File: config.mk
export PLATFORM = asap7
export DESIGN_NAME = fifo_axis_reader_flat
export DESIGN_NICKNAME = d
export VERILOG_FILES = /design/src/rtl/fifo_axis_reader_if.sv /design/src/rtl/fifo_axis_reader.sv /design/src/flat_wrapper.sv
export SDC_FILE = /design/constraint.sdc
export NUM_CORES = 1
export LEC_CHECK = 0
export BUFFER_PORTS_ARGS = -buffer_cell BUFx2_ASAP7_75t_R
export CORE_MARGIN = 1
export CORE_UTILIZATION = 55
export CORNER = WC
export CTS_CLUSTER_SIZE = 30
export DETAILED_ROUTE_END_ITERATION = 7
export PLACE_DENSITY_LB_ADDON = 0.15
export SETUP_SLACK_MARGIN = 30.0
export SYNTH_ARGS = -nofsm -noshare
export SYNTH_HDL_FRONTEND = slang
export SYNTH_SLANG_ARGS = --single-unit
File: constraint.sdc
# times in ps, capacitances in fF
create_clock -name clk_i -period 440 [get_ports clk_i]
set_input_delay 0 -clock clk_i [delete_from_list [all_inputs] [get_ports clk_i]]
set_output_delay 0 -clock clk_i [all_outputs]
set_load 2 [all_outputs]
File: src/rtl/fifo_axis_reader_if.sv
// fifo_axis_reader_if: FIFO-side and AXI-Stream-side signals of the reader; master = reader, slave = environment
interface fifo_axis_reader_if #(
  parameter int DATA_WIDTH = 32
);
  logic                  fifo_empty_i;
  logic [DATA_WIDTH-1:0] fifo_data_i;
  logic                  fifo_rd_en_o;
  logic [DATA_WIDTH-1:0] m_axis_tdata_o;
  logic                  m_axis_tvalid_o;
  logic                  m_axis_tready_i;
  logic                  m_axis_tlast_o;
  modport master (
    input  fifo_empty_i, fifo_data_i, m_axis_tready_i,
    output fifo_rd_en_o, m_axis_tdata_o, m_axis_tvalid_o, m_axis_tlast_o
  );
  modport slave (
    output fifo_empty_i, fifo_data_i, m_axis_tready_i,
    input  fifo_rd_en_o, m_axis_tdata_o, m_axis_tvalid_o, m_axis_tlast_o
  );
endinterface

File: src/rtl/fifo_axis_reader.sv
// fifo_axis_reader: FWFT FIFO to AXI-Stream with 2-entry skid buffer; FIFO_AXIS_TLAST_EN adds packet tlast generation
module fifo_axis_reader #(
  parameter int DATA_WIDTH    = 32,
  parameter int PKT_LEN_WIDTH = 16
) (
  input  logic                     clk_i,
  input  logic                     a_rst_n_i,
  input  logic                     enable_i,
  input  logic [PKT_LEN_WIDTH-1:0] pkt_len_i,
  output logic                     busy_o,
  fifo_axis_reader_if.master       bus
);
  logic [1:0]            cnt_q, cnt_d;
  logic [DATA_WIDTH-1:0] head_q, head_d, skid_q, skid_d;
  logic                  valid, rd, pop;
  assign valid = cnt_q != 2'd0;
  assign rd    = a_rst_n_i && enable_i && !bus.fifo_empty_i && (cnt_q != 2'd2);
  assign pop   = valid && bus.m_axis_tready_i;
  assign bus.fifo_rd_en_o    = rd;
  assign bus.m_axis_tdata_o  = head_q;
  assign bus.m_axis_tvalid_o = valid;
  assign busy_o              = valid;
  // Occupancy and buffer steering: head takes the incoming word unless it must hold, skid refills head on pop
  always_comb begin
    cnt_d  = cnt_q + {1'b0, rd} - {1'b0, pop};
    head_d = (cnt_q == 2'd2) ? (pop ? skid_q : head_q) :
             (cnt_q == 2'd1 && !pop) ? head_q : bus.fifo_data_i;
    skid_d = (cnt_q == 2'd1 && rd && !pop) ? bus.fifo_data_i : skid_q;
  end
  // Occupancy register; the only buffer state that needs reset
  always_ff @(posedge clk_i or negedge a_rst_n_i) begin
    if (!a_rst_n_i) cnt_q <= 2'd0;
    else            cnt_q <= cnt_d;
  end
  // Data registers are meaningless while empty, so they carry no reset
  always_ff @(posedge clk_i) begin
    head_q <= head_d;
    skid_q <= skid_d;
  end
`ifdef FIFO_AXIS_TLAST_EN
  logic [PKT_LEN_WIDTH-1:0] beat_q, beat_d, len_q, len_d, eff_len, last_idx;
  logic                     last;
  // Packet position tracking; length is taken live on the first beat and latched for the rest
  always_comb begin
    eff_len  = (beat_q == '0) ? pkt_len_i : len_q;
    last_idx = (eff_len == '0) ? '0 : eff_len - PKT_LEN_WIDTH'(1);
    last     = valid && (beat_q == last_idx);
    beat_d   = pop ? (last ? '0 : beat_q + PKT_LEN_WIDTH'(1)) : beat_q;
    len_d    = (pop && beat_q == '0) ? pkt_len_i : len_q;
  end
  // Beat counter and latched packet length
  always_ff @(posedge clk_i or negedge a_rst_n_i) begin
    if (!a_rst_n_i) begin
      beat_q <= '0;
      len_q  <= '0;
    end else begin
      beat_q <= beat_d;
      len_q  <= len_d;
    end
  end
  assign bus.m_axis_tlast_o = last;
`else
  logic unused_pkt_len;
  assign unused_pkt_len     = ^pkt_len_i;
  assign bus.m_axis_tlast_o = 1'b0;
`endif
endmodule

File: src/flat_wrapper.sv
// flat-port wrapper written by rule: the top's interface ports become plain ports
module fifo_axis_reader_flat 
#(
  parameter int DATA_WIDTH    = 32,
  parameter int PKT_LEN_WIDTH = 16
)
  (clk_i, a_rst_n_i, enable_i, pkt_len_i, busy_o, bus_fifo_empty_i, bus_fifo_data_i, bus_m_axis_tready_i, bus_fifo_rd_en_o, bus_m_axis_tdata_o, bus_m_axis_tvalid_o, bus_m_axis_tlast_o);
  fifo_axis_reader_if #(.DATA_WIDTH(DATA_WIDTH)) bus_i ();
  input  logic clk_i;
  input  logic a_rst_n_i;
  input  logic enable_i;
  input  logic [PKT_LEN_WIDTH-1:0] pkt_len_i;
  output logic busy_o;
  input wire logic [$bits(bus_i.fifo_empty_i)-1:0] bus_fifo_empty_i;
  input wire logic [$bits(bus_i.fifo_data_i)-1:0] bus_fifo_data_i;
  input wire logic [$bits(bus_i.m_axis_tready_i)-1:0] bus_m_axis_tready_i;
  output wire logic [$bits(bus_i.fifo_rd_en_o)-1:0] bus_fifo_rd_en_o;
  output wire logic [$bits(bus_i.m_axis_tdata_o)-1:0] bus_m_axis_tdata_o;
  output wire logic [$bits(bus_i.m_axis_tvalid_o)-1:0] bus_m_axis_tvalid_o;
  output wire logic [$bits(bus_i.m_axis_tlast_o)-1:0] bus_m_axis_tlast_o;
  assign bus_i.fifo_empty_i = bus_fifo_empty_i;
  assign bus_i.fifo_data_i = bus_fifo_data_i;
  assign bus_i.m_axis_tready_i = bus_m_axis_tready_i;
  assign bus_fifo_rd_en_o = bus_i.fifo_rd_en_o;
  assign bus_m_axis_tdata_o = bus_i.m_axis_tdata_o;
  assign bus_m_axis_tvalid_o = bus_i.m_axis_tvalid_o;
  assign bus_m_axis_tlast_o = bus_i.m_axis_tlast_o;
  fifo_axis_reader #(.DATA_WIDTH(DATA_WIDTH), .PKT_LEN_WIDTH(PKT_LEN_WIDTH)) u_core (.clk_i(clk_i), .a_rst_n_i(a_rst_n_i), .enable_i(enable_i), .pkt_len_i(pkt_len_i), .busy_o(busy_o), .bus(bus_i));
endmodule
After elaboration in Yosys (flattened, before gate mapping). Cells that the tools add are included.

Logic and storage cells: 24. Input port bits: 53. Register bits after elaboration: 66. Output and inout bits: 36.

Muxes and demuxes: 3. Reduce and logical (&&, ||, !) cells: 11. Add/sub/neg operators: 2. Equal/unequal tests: 5.

Operator list (count): two-way mux 32 bit (3); logical AND 1 bit (7); inequality test 2 x 1 -> 1 bit (second input constant) (2); adder 2 x 1 -> 2 bit (1); equality test 2 x 1 -> 1 bit (second input constant) (1); equality test 2 bit (second input constant) (1); zero test 1 bit (2); inequality test 2 bit (second input constant) (1); AND reduction 2 bit (1); nonzero test 2 bit (1); subtractor 2 x 1 -> 2 bit (1).

Longest topological paths before layout. Gate-level depths: netlist of the first run.

Depth in word-level cells: 6. Depth in mapped cells: 5. Gate-level depth less buffers: 3.

Worst setup path before layout of the first run. OpenSTA, ideal clock, no wires.

Kind: register to register. Start: register u_core.cnt_q[1]. End: register u_core.head_q[0] (netlist: u_core.bus.m_axis_tdata_o[0]). Clock period less this slack: 343.2 ps. Cell stages (with the launch flop): 6. Setup time: 28.8 ps. Setup slack: 96.8 ps. Buffers on the path: 2. Data required time: 411.2 ps. Arrival: 314.4 ps. Cells stage by stage: DFFASRHQNx1 -> BUFx6f -> XNOR2x1 -> NOR2x2 -> BUFx6f -> OA31x2.

Cells in the longest elaborated chain, start to end: 6. Elaborated cells between the ends (all ways): 10. Classes of those cells: eq/ne (4); mux (1); reduce/logical (5).

RTL lines: start, declared (RTL line fifo_axis_reader.sv:13) `logic [1:0] cnt_q, cnt_d;`; start signal, assigned (RTL line fifo_axis_reader.sv:33) `else cnt_q <= cnt_d;`; nonzero test 2 bit (RTL line fifo_axis_reader.sv:16) `assign valid = cnt_q != 2'd0;`; logical AND 1 bit (RTL line fifo_axis_reader.sv:18) `assign pop = valid && bus.m_axis_tready_i;`; zero test 1 bit (RTL line fifo_axis_reader.sv:27) `(cnt_q == 2'd1 && !pop) ? head_q : bus.fifo_data_i;`; logical AND 1 bit (RTL line fifo_axis_reader.sv:27); inequality test 2 x 1 -> 1 bit (no source line); AND reduction 2 bit (no source line); end signal, assigned (RTL line fifo_axis_reader.sv:37) `head_q <= head_d;`; end, declared (RTL line fifo_axis_reader.sv:14) `logic [DATA_WIDTH-1:0] head_q, head_d, skid_q, skid_d;`.

Several ways; a longest one is shown, not always the timed one. A chain may end at the register's enable or synchronous reset.

Worst setup path in the final report of the first run.
Start: register u_core.cnt_q[1]. End: output bus_fifo_rd_en_o.

Cells in the longest elaborated chain, start to end: 2.

RTL lines: inequality test 2 bit (RTL line fifo_axis_reader.sv:17) `assign rd = a_rst_n_i && enable_i && !bus.fifo_empty_i && (cnt_q != 2'd2);`; logical AND 1 bit (RTL line fifo_axis_reader.sv:17); end, declared (RTL line flat_wrapper.sv:17) `output wire logic [$bits(bus_i.fifo_rd_en_o)-1:0] bus_fifo_rd_en_o;`.

Every way passes these cells.

==> flow_metrics.env, run 1 <==
export IMPL_p_per_area_nw_per_um2=7195
export IMPL_rsz0062_at_grt="no"
export IMPL_postRouteAntennaNets=0
export IMPL_worstPathRequired_ps=440
export IMPL_cap_viol_max_count=0
export IMPL_placementRows=35
export IMPL_cts_made_buffers=9
export IMPL_grt_usage_pct=10.01
export IMPL_tightest_slew_ps=182.4
export IMPL_totalWireLength_mm=1.099
export IMPL_nFillCells=476
export IMPL_drive_gt1_share_pct=54.65
export IMPL_syn_instance_count=387
export IMPL_hold_violations=0
export IMPL_clk_path_buf_depth=2
export IMPL_viasPerCell=6.798
export IMPL_slowest_delay_ps=123
export IMPL_cp_start_kind="register"
export IMPL_wl_per_cell_um=1.808
export IMPL_tns_ps=0
export IMPL_drt_m2_wl_um=397
export IMPL_routed_via_count=4133
export IMPL_setup_viol=0
export IMPL_dpl_hpwl_um=645
export IMPL_first_iter_violations=114
export IMPL_clk_latency_ps=94
export IMPL_worst_path_buf_inv=3
export IMPL_syn_to_final_growth_pct=25.96
export IMPL_status="finished clean"
export IMPL_syn_avg_cell_area_um2=0.1312
export IMPL_seq_area_frac_synth_pct=38.24
export IMPL_dr_pass1_iters=4
export IMPL_finalCritPeriodShare_pct=90.56
export IMPL_crit_slowest_cell="DFFASRHQNx1"
export IMPL_clkTransAtPathRegs_ps=50
export IMPL_ys_types=23
export IMPL_register_area_um2=19.42
export IMPL_dp_cells=504
export IMPL_grt_max_degree=39
export IMPL_cts_htree_levels=3
export IMPL_core_um2=90.32
export IMPL_first_global_vias=3952
export IMPL_slew_viol_final=0
export IMPL_diodes=0
export IMPL_slew_headroom_pct=43.00
export IMPL_instances_no_fill=608
export IMPL_gp_congestion=0.5209
export IMPL_wl_m4_um=120
export IMPL_ys_warn_count=1
export IMPL_die_area_um2=134.7
export IMPL_fp_dieH_um=11.61
export IMPL_wl_m3_um=536
export IMPL_crit_chain="INVx3, BUFx12f, AND2x2, NOR3x1, BUFx2"
export IMPL_cts_sinks=66
export IMPL_cts_tree="built"
export IMPL_power_leakage_uw=0.7016
export IMPL_cp_max_fo=38
export IMPL_nets=586
export IMPL_end_kind="output port"
export IMPL_min_period_ps=398.5
export IMPL_drc=0
export IMPL_grt_ovfl_total=0
export IMPL_ios=89
export IMPL_max_freq_mhz=2510
export IMPL_cp_top_family="flip-flops"
export IMPL_start_util_pct=56.22
export IMPL_path_class="register to output port"
export IMPL_synth_ff_latch_count=66
export IMPL_ir_drop_mv=2.478
export IMPL_port_buffers=71
export IMPL_hold_class="input pin to register"
export IMPL_multi_input_area_um2=24.73
export IMPL_grt_pass1_wl_mm=1.792
export IMPL_cp_arrival_ps=398
export IMPL_cts_root_buf="BUFx2"
export IMPL_mappedNetlistArea_um2=50.78
export IMPL_finClkSkew_ps=9.442
export IMPL_die_w_um=11.61
worst register-to-register path, stage by stage (launching register included):
cell         delay, ps
DFFASRHQNx1        117
BUFx3               46
XNOR2x1             40
BUFx3               81
OR3x1               50
OA31x2              41
through the flow:
stage / utilization [%] / setup slack [ps] / hold slack (ps) / power, µW / instance area, µm²
floorplan: - / 96.78 / -28.25 / 346.2 / 50.83
global placement: 61.97 / 59.67 / -2.327 / 369.5 / 55.97
detailed placement: 61.97 / 57.89 / -2.224 / 370.7 / 55.97
CTS: 69.80 / 31.97 / 0.1810 / 459.2 / 63.04
global route: 70.82 / 30.68 / 0.02499 / 475.2 / 63.96
finish: 70.82 / 41.52 / 4.181 / 460.2 / 63.96
registers in the layout, indices dropped and copies added (netlist names):
name,flops
u_core.bus.m_axis_tdata_o,32
u_core.cnt_q,2
u_core.skid_q,32
synth_stat cells:
master / count / area [µm²]
NOR2x1: 2 / 0.1750
XNOR2x1: 1 / 0.1750
AO221x1: 1 / 0.1458
AND2x2: 1 / 0.08748
TIELOx1: 1 / 0.04374
AND5x1: 2 / 0.2333
AND3x1: 33 / 2.887
OA31x2: 32 / 6.998
OR2x2: 1 / 0.08748
OR4x1: 1 / 0.1021
INVx1: 68 / 2.974
DFFASRHQNx1: 2 / 0.7582
OR5x1: 32 / 3.732
NOR2x2: 1 / 0.1458
OR3x1: 33 / 2.887
DFFHQNx1: 64 / 18.66
BUFx6f: 7 / 1.021
NAND2x1: 2 / 0.1750
AND4x1: 1 / 0.1021
TIEHIx1: 1 / 0.04374
OA21x2: 65 / 6.634
NOR3x1: 1 / 0.1604
BUFx2: 35 / 2.552
what timing repair did:
| action | 4_1_cts | 5_1_grt |
|---|---|---|
| hold buffers | 75 | 11 |
| endpoints found under the hold margin | 67 | 11 |
| gates resized for setup | 2 | 2 |
| setup endpoints to repair | 1 | 1 |
| setup buffers | 2 | 0 |
metal layers:
| layer | global-route usage [%] | part of all wire, % |
|---|---|---|
| M2 | 21.34 | 36 |
| M3 | 20.81 | 49 |
| M4 | 3.340 | 11 |
| M5 | 3.306 | 4.0 |
| M6 | 0 | 0 |
| M7 | 0 | 0 |
area by class of cell:
| type | instances | area share (%) |
|---|---|---|
| timing repair buffer | 176 | 20.70 |
| clock inverter | 1 | 0.1140 |
| tie | 3 | 0.2052 |
| inverter | 68 | 4.718 |
| sequential | 66 | 30.36 |
| tap | 70 | 3.191 |
| clock buffer | 15 | 2.052 |
| multi-input combinational | 209 | 38.66 |
final timing paths:
kind,startpoint,to,slack (ps),depth (start not counted)
min in group asynchronous,a_rst_n_i,u_core.cnt_q[0]$_DFF_PN0_,18,6
setup / recovery,u_core.cnt_q[1]$_DFF_PN0_,bus_fifo_rd_en_o,42,5
setup reg to reg,u_core.cnt_q[1]$_DFF_PN0_,u_core.bus.m_axis_tdata_o[16]$_DFFE_PP_,46,5
hold reg to reg,u_core.skid_q[21]$_DFFE_PP_,u_core.skid_q[21]$_DFFE_PP_,100,2
hold / removal,bus_fifo_data_i[19],u_core.skid_q[19]$_DFFE_PP_,4,4
max in group asynchronous,a_rst_n_i,u_core.cnt_q[1]$_DFF_PN0_,393,6
power by group:
part	leakage, µW	internal [µW]	switching (µW)
Combinational	0.477	82.5	76.9
Sequential	0.204	206	10.8
Clock	0.0204	35.7	47.8
Total	0.702	324	136
cells by family (layout without fill, tap and decap cells):
kind of cell / count (synthesis) / count (layout) / share of synthesized area (%)
compound gates: 98 / 98 / 27.13
buf+inv: 110 / 260 / 12.89
xor+xnor: 1 / 1 / 0.3445
flops: 66 / 66 / 38.24
simple gates: 110 / 110 / 21.22
other cells: 2 / 3 / 0.1723
cell usage in the layout, fill, tap and decap left out, drive strengths merged, types with 2 or more instances in the layout:
| master | count |
|---|---|
| OR5 | 32 |
| INV | 69 |
| AND3 | 33 |
| BUF | 191 |
| OA21 | 65 |
| OA31 | 32 |
| TIEHI | 2 |
| OR3 | 33 |
| DFFASRHQN | 2 |
| AND5 | 2 |
| NOR2 | 3 |
| NAND2 | 2 |
| DFFHQN | 64 |
Note: power is estimated with default switching activity, not from simulation.
==> run 2, diff against run 1 <==
- MAX_ROUTING_LAYER: default -> M5
==> run 2 against run 1 <==
Via count grew 1.7%. Clock power up 9.6%. Combinational power about the same. Core utilization hardly changed. Sequential power hardly changed.
==> flow_metrics.env, run 2 (synthesized netlist as in run 1, its figures left out) <==
export IMPL_cp_max_fo=38
export IMPL_utilization_pct=70.78
export IMPL_status="finished clean"
export IMPL_clk_latency_ps=94
export IMPL_port_buffers=71
export IMPL_cts_made_buffers=9
export IMPL_ios=89
export IMPL_clk_path_buf_depth=2
export IMPL_dr_pass1_iters=4
export IMPL_syn_to_final_growth_pct=25.90
export IMPL_p_per_area_nw_per_um2=7330
export IMPL_ir_drop_mv=2.491
export IMPL_clkTransAtPathRegs_ps=50
export IMPL_finalCritPeriodShare_pct=91.51
export IMPL_grt_pass1_wl_mm=1.796
export IMPL_fp_dieH_um=11.61
export IMPL_slew_viol_final=0
export IMPL_grt_max_degree=39
export IMPL_start_util_pct=56.22
export IMPL_setup_viol=0
export IMPL_min_period_ps=402.6
export IMPL_final_cell_mix="BUFx2 (175), INVx1 (66), OA21x2 (65)"
export IMPL_nets=584
export IMPL_cp_arrival_ps=403
export IMPL_first_global_vias=3984
export IMPL_viasPerCell=6.937
export IMPL_cts_tree="built"
export IMPL_die_w_um=11.61
export IMPL_hold_class="input pin to register"
export IMPL_end_kind="output port"
export IMPL_cp_start_kind="register"
export IMPL_core_um2=90.32
export IMPL_tns_ps=0
export IMPL_cts_sinks=66
export IMPL_min_delay_path_depth=4
export IMPL_dpl_hpwl_um=651.6
export IMPL_cts_root_buf="BUFx2"
export IMPL_diodes=0
export IMPL_wl_per_cell_um=1.822
export IMPL_grt_usage_pct=13.09
export IMPL_routed_via_count=4204
export IMPL_totalWireLength_mm=1.104
export IMPL_tightest_slew_ps=181.2
export IMPL_worstPathRequired_ps=440
export IMPL_gp_congestion=0.5418
export IMPL_rsz0062_at_grt="yes"
export IMPL_finClkSkew_ps=9.143
export IMPL_max_freq_mhz=2484
export IMPL_rr_worst_depth=5
export IMPL_placementRows=35
export IMPL_cap_viol_max_count=0
export IMPL_first_iter_violations=95
export IMPL_power_leakage_uw=0.7022
export IMPL_die_area_um2=134.7
export IMPL_slew_headroom_pct=43.39
export IMPL_cts_htree_levels=3
export IMPL_postRouteAntennaNets=0
export IMPL_path_class="register to output port"
export IMPL_grt_ovfl_total=0
export IMPL_hold_violations=0
export IMPL_drc=0
export IMPL_drive_gt1_share_pct=54.48
export IMPL_layout_commonest_cell="BUFx2"
-- run 2: changes by cell type in the layout (fill, tap and decap cells not counted) --
cell,previous run,this run
BUFx10,1,3
BUFx12f,1,0
BUFx2,178,175
BUFx4f,3,4
INVx3,2,1
-- run 2: metal layers --
metal | part of all wire [%] | track usage, % | wire length (µm) | vias up
M1 | - | - | - | 1641
M2 | 37 | 21.98 | 409 | 2204
M3 | 48 | 20.69 | 534 | 307
M4 | 10 | 2.660 | 115 | 52
M5 | 4.0 | 3.612 | 44 | 0
M6 | 0 | - | 0 | 0
M7 | 0 | - | 0 | -
-- run 2: worst paths after layout --
| kind | startpoint | end | slack (ps) |
|---|---|---|---|
| worst min-delay path | bus_fifo_data_i[30] | u_core.skid_q[30]$_DFFE_PP_ | 3 |
| min in group asynchronous | a_rst_n_i | u_core.cnt_q[0]$_DFF_PN0_ | 23 |
| max in group asynchronous | a_rst_n_i | u_core.cnt_q[1]$_DFF_PN0_ | 389 |
| worst max register to register | u_core.cnt_q[1]$_DFF_PN0_ | u_core.bus.m_axis_tdata_o[16]$_DFFE_PP_ | 49 |
| worst min register to register | u_core.skid_q[8]$_DFFE_PP_ | u_core.skid_q[8]$_DFFE_PP_ | 100 |
| worst max-delay path | u_core.cnt_q[1]$_DFF_PN0_ | bus_fifo_rd_en_o | 37 |
-- run 2: critical path: stages (launching register included) --
cell and delay [ps]:
DFFASRHQNx1 120, INVx3 24, BUFx10 46, AND2x2 42
NOR3x1 21, BUFx2 47
-- run 2: final cells by class --
cell class,count,area (µm²)
fill,490,26.39
multi-input combinational,209,24.73
sequential,66,19.42
timing repair buffer,174,13.03
inverter,68,3.018
tap,70,2.041
clock buffer,16,1.560
tie,3,0.1312
-- run 2: timing repair --
item,4_1_cts,5_1_grt
hold buffers,74,7
cloned,0,0
hold endpoints to repair,67,7
setup buffers,4,1
gates resized for setup,2,2
endpoints found under the setup margin,3,5
-- run 2: report_power, final --
part	switching [µW]	internal (µW)	leakage [µW]	total [µW]
sequential	11.0	206	0.204	217
clock	47.7	43.9	0.0245	91.6
combinational	77.1	82.4	0.473	160
-- run 2: stage by stage --
step,area [µm²],hold slack (ps),total power (µW),cells,setup slack [ps]
after floorplan,50.83,-28.25,346.2,388,96.78
after global placement,55.97,-2.324,369.6,504,59.72
after detailed placement,55.97,-2.227,370.8,504,57.33
after CTS,63.28,0.02140,467.5,598,31.58
after global routing,63.93,0.08438,482.8,606,22.47
final,63.93,3.379,468.6,606,37.37
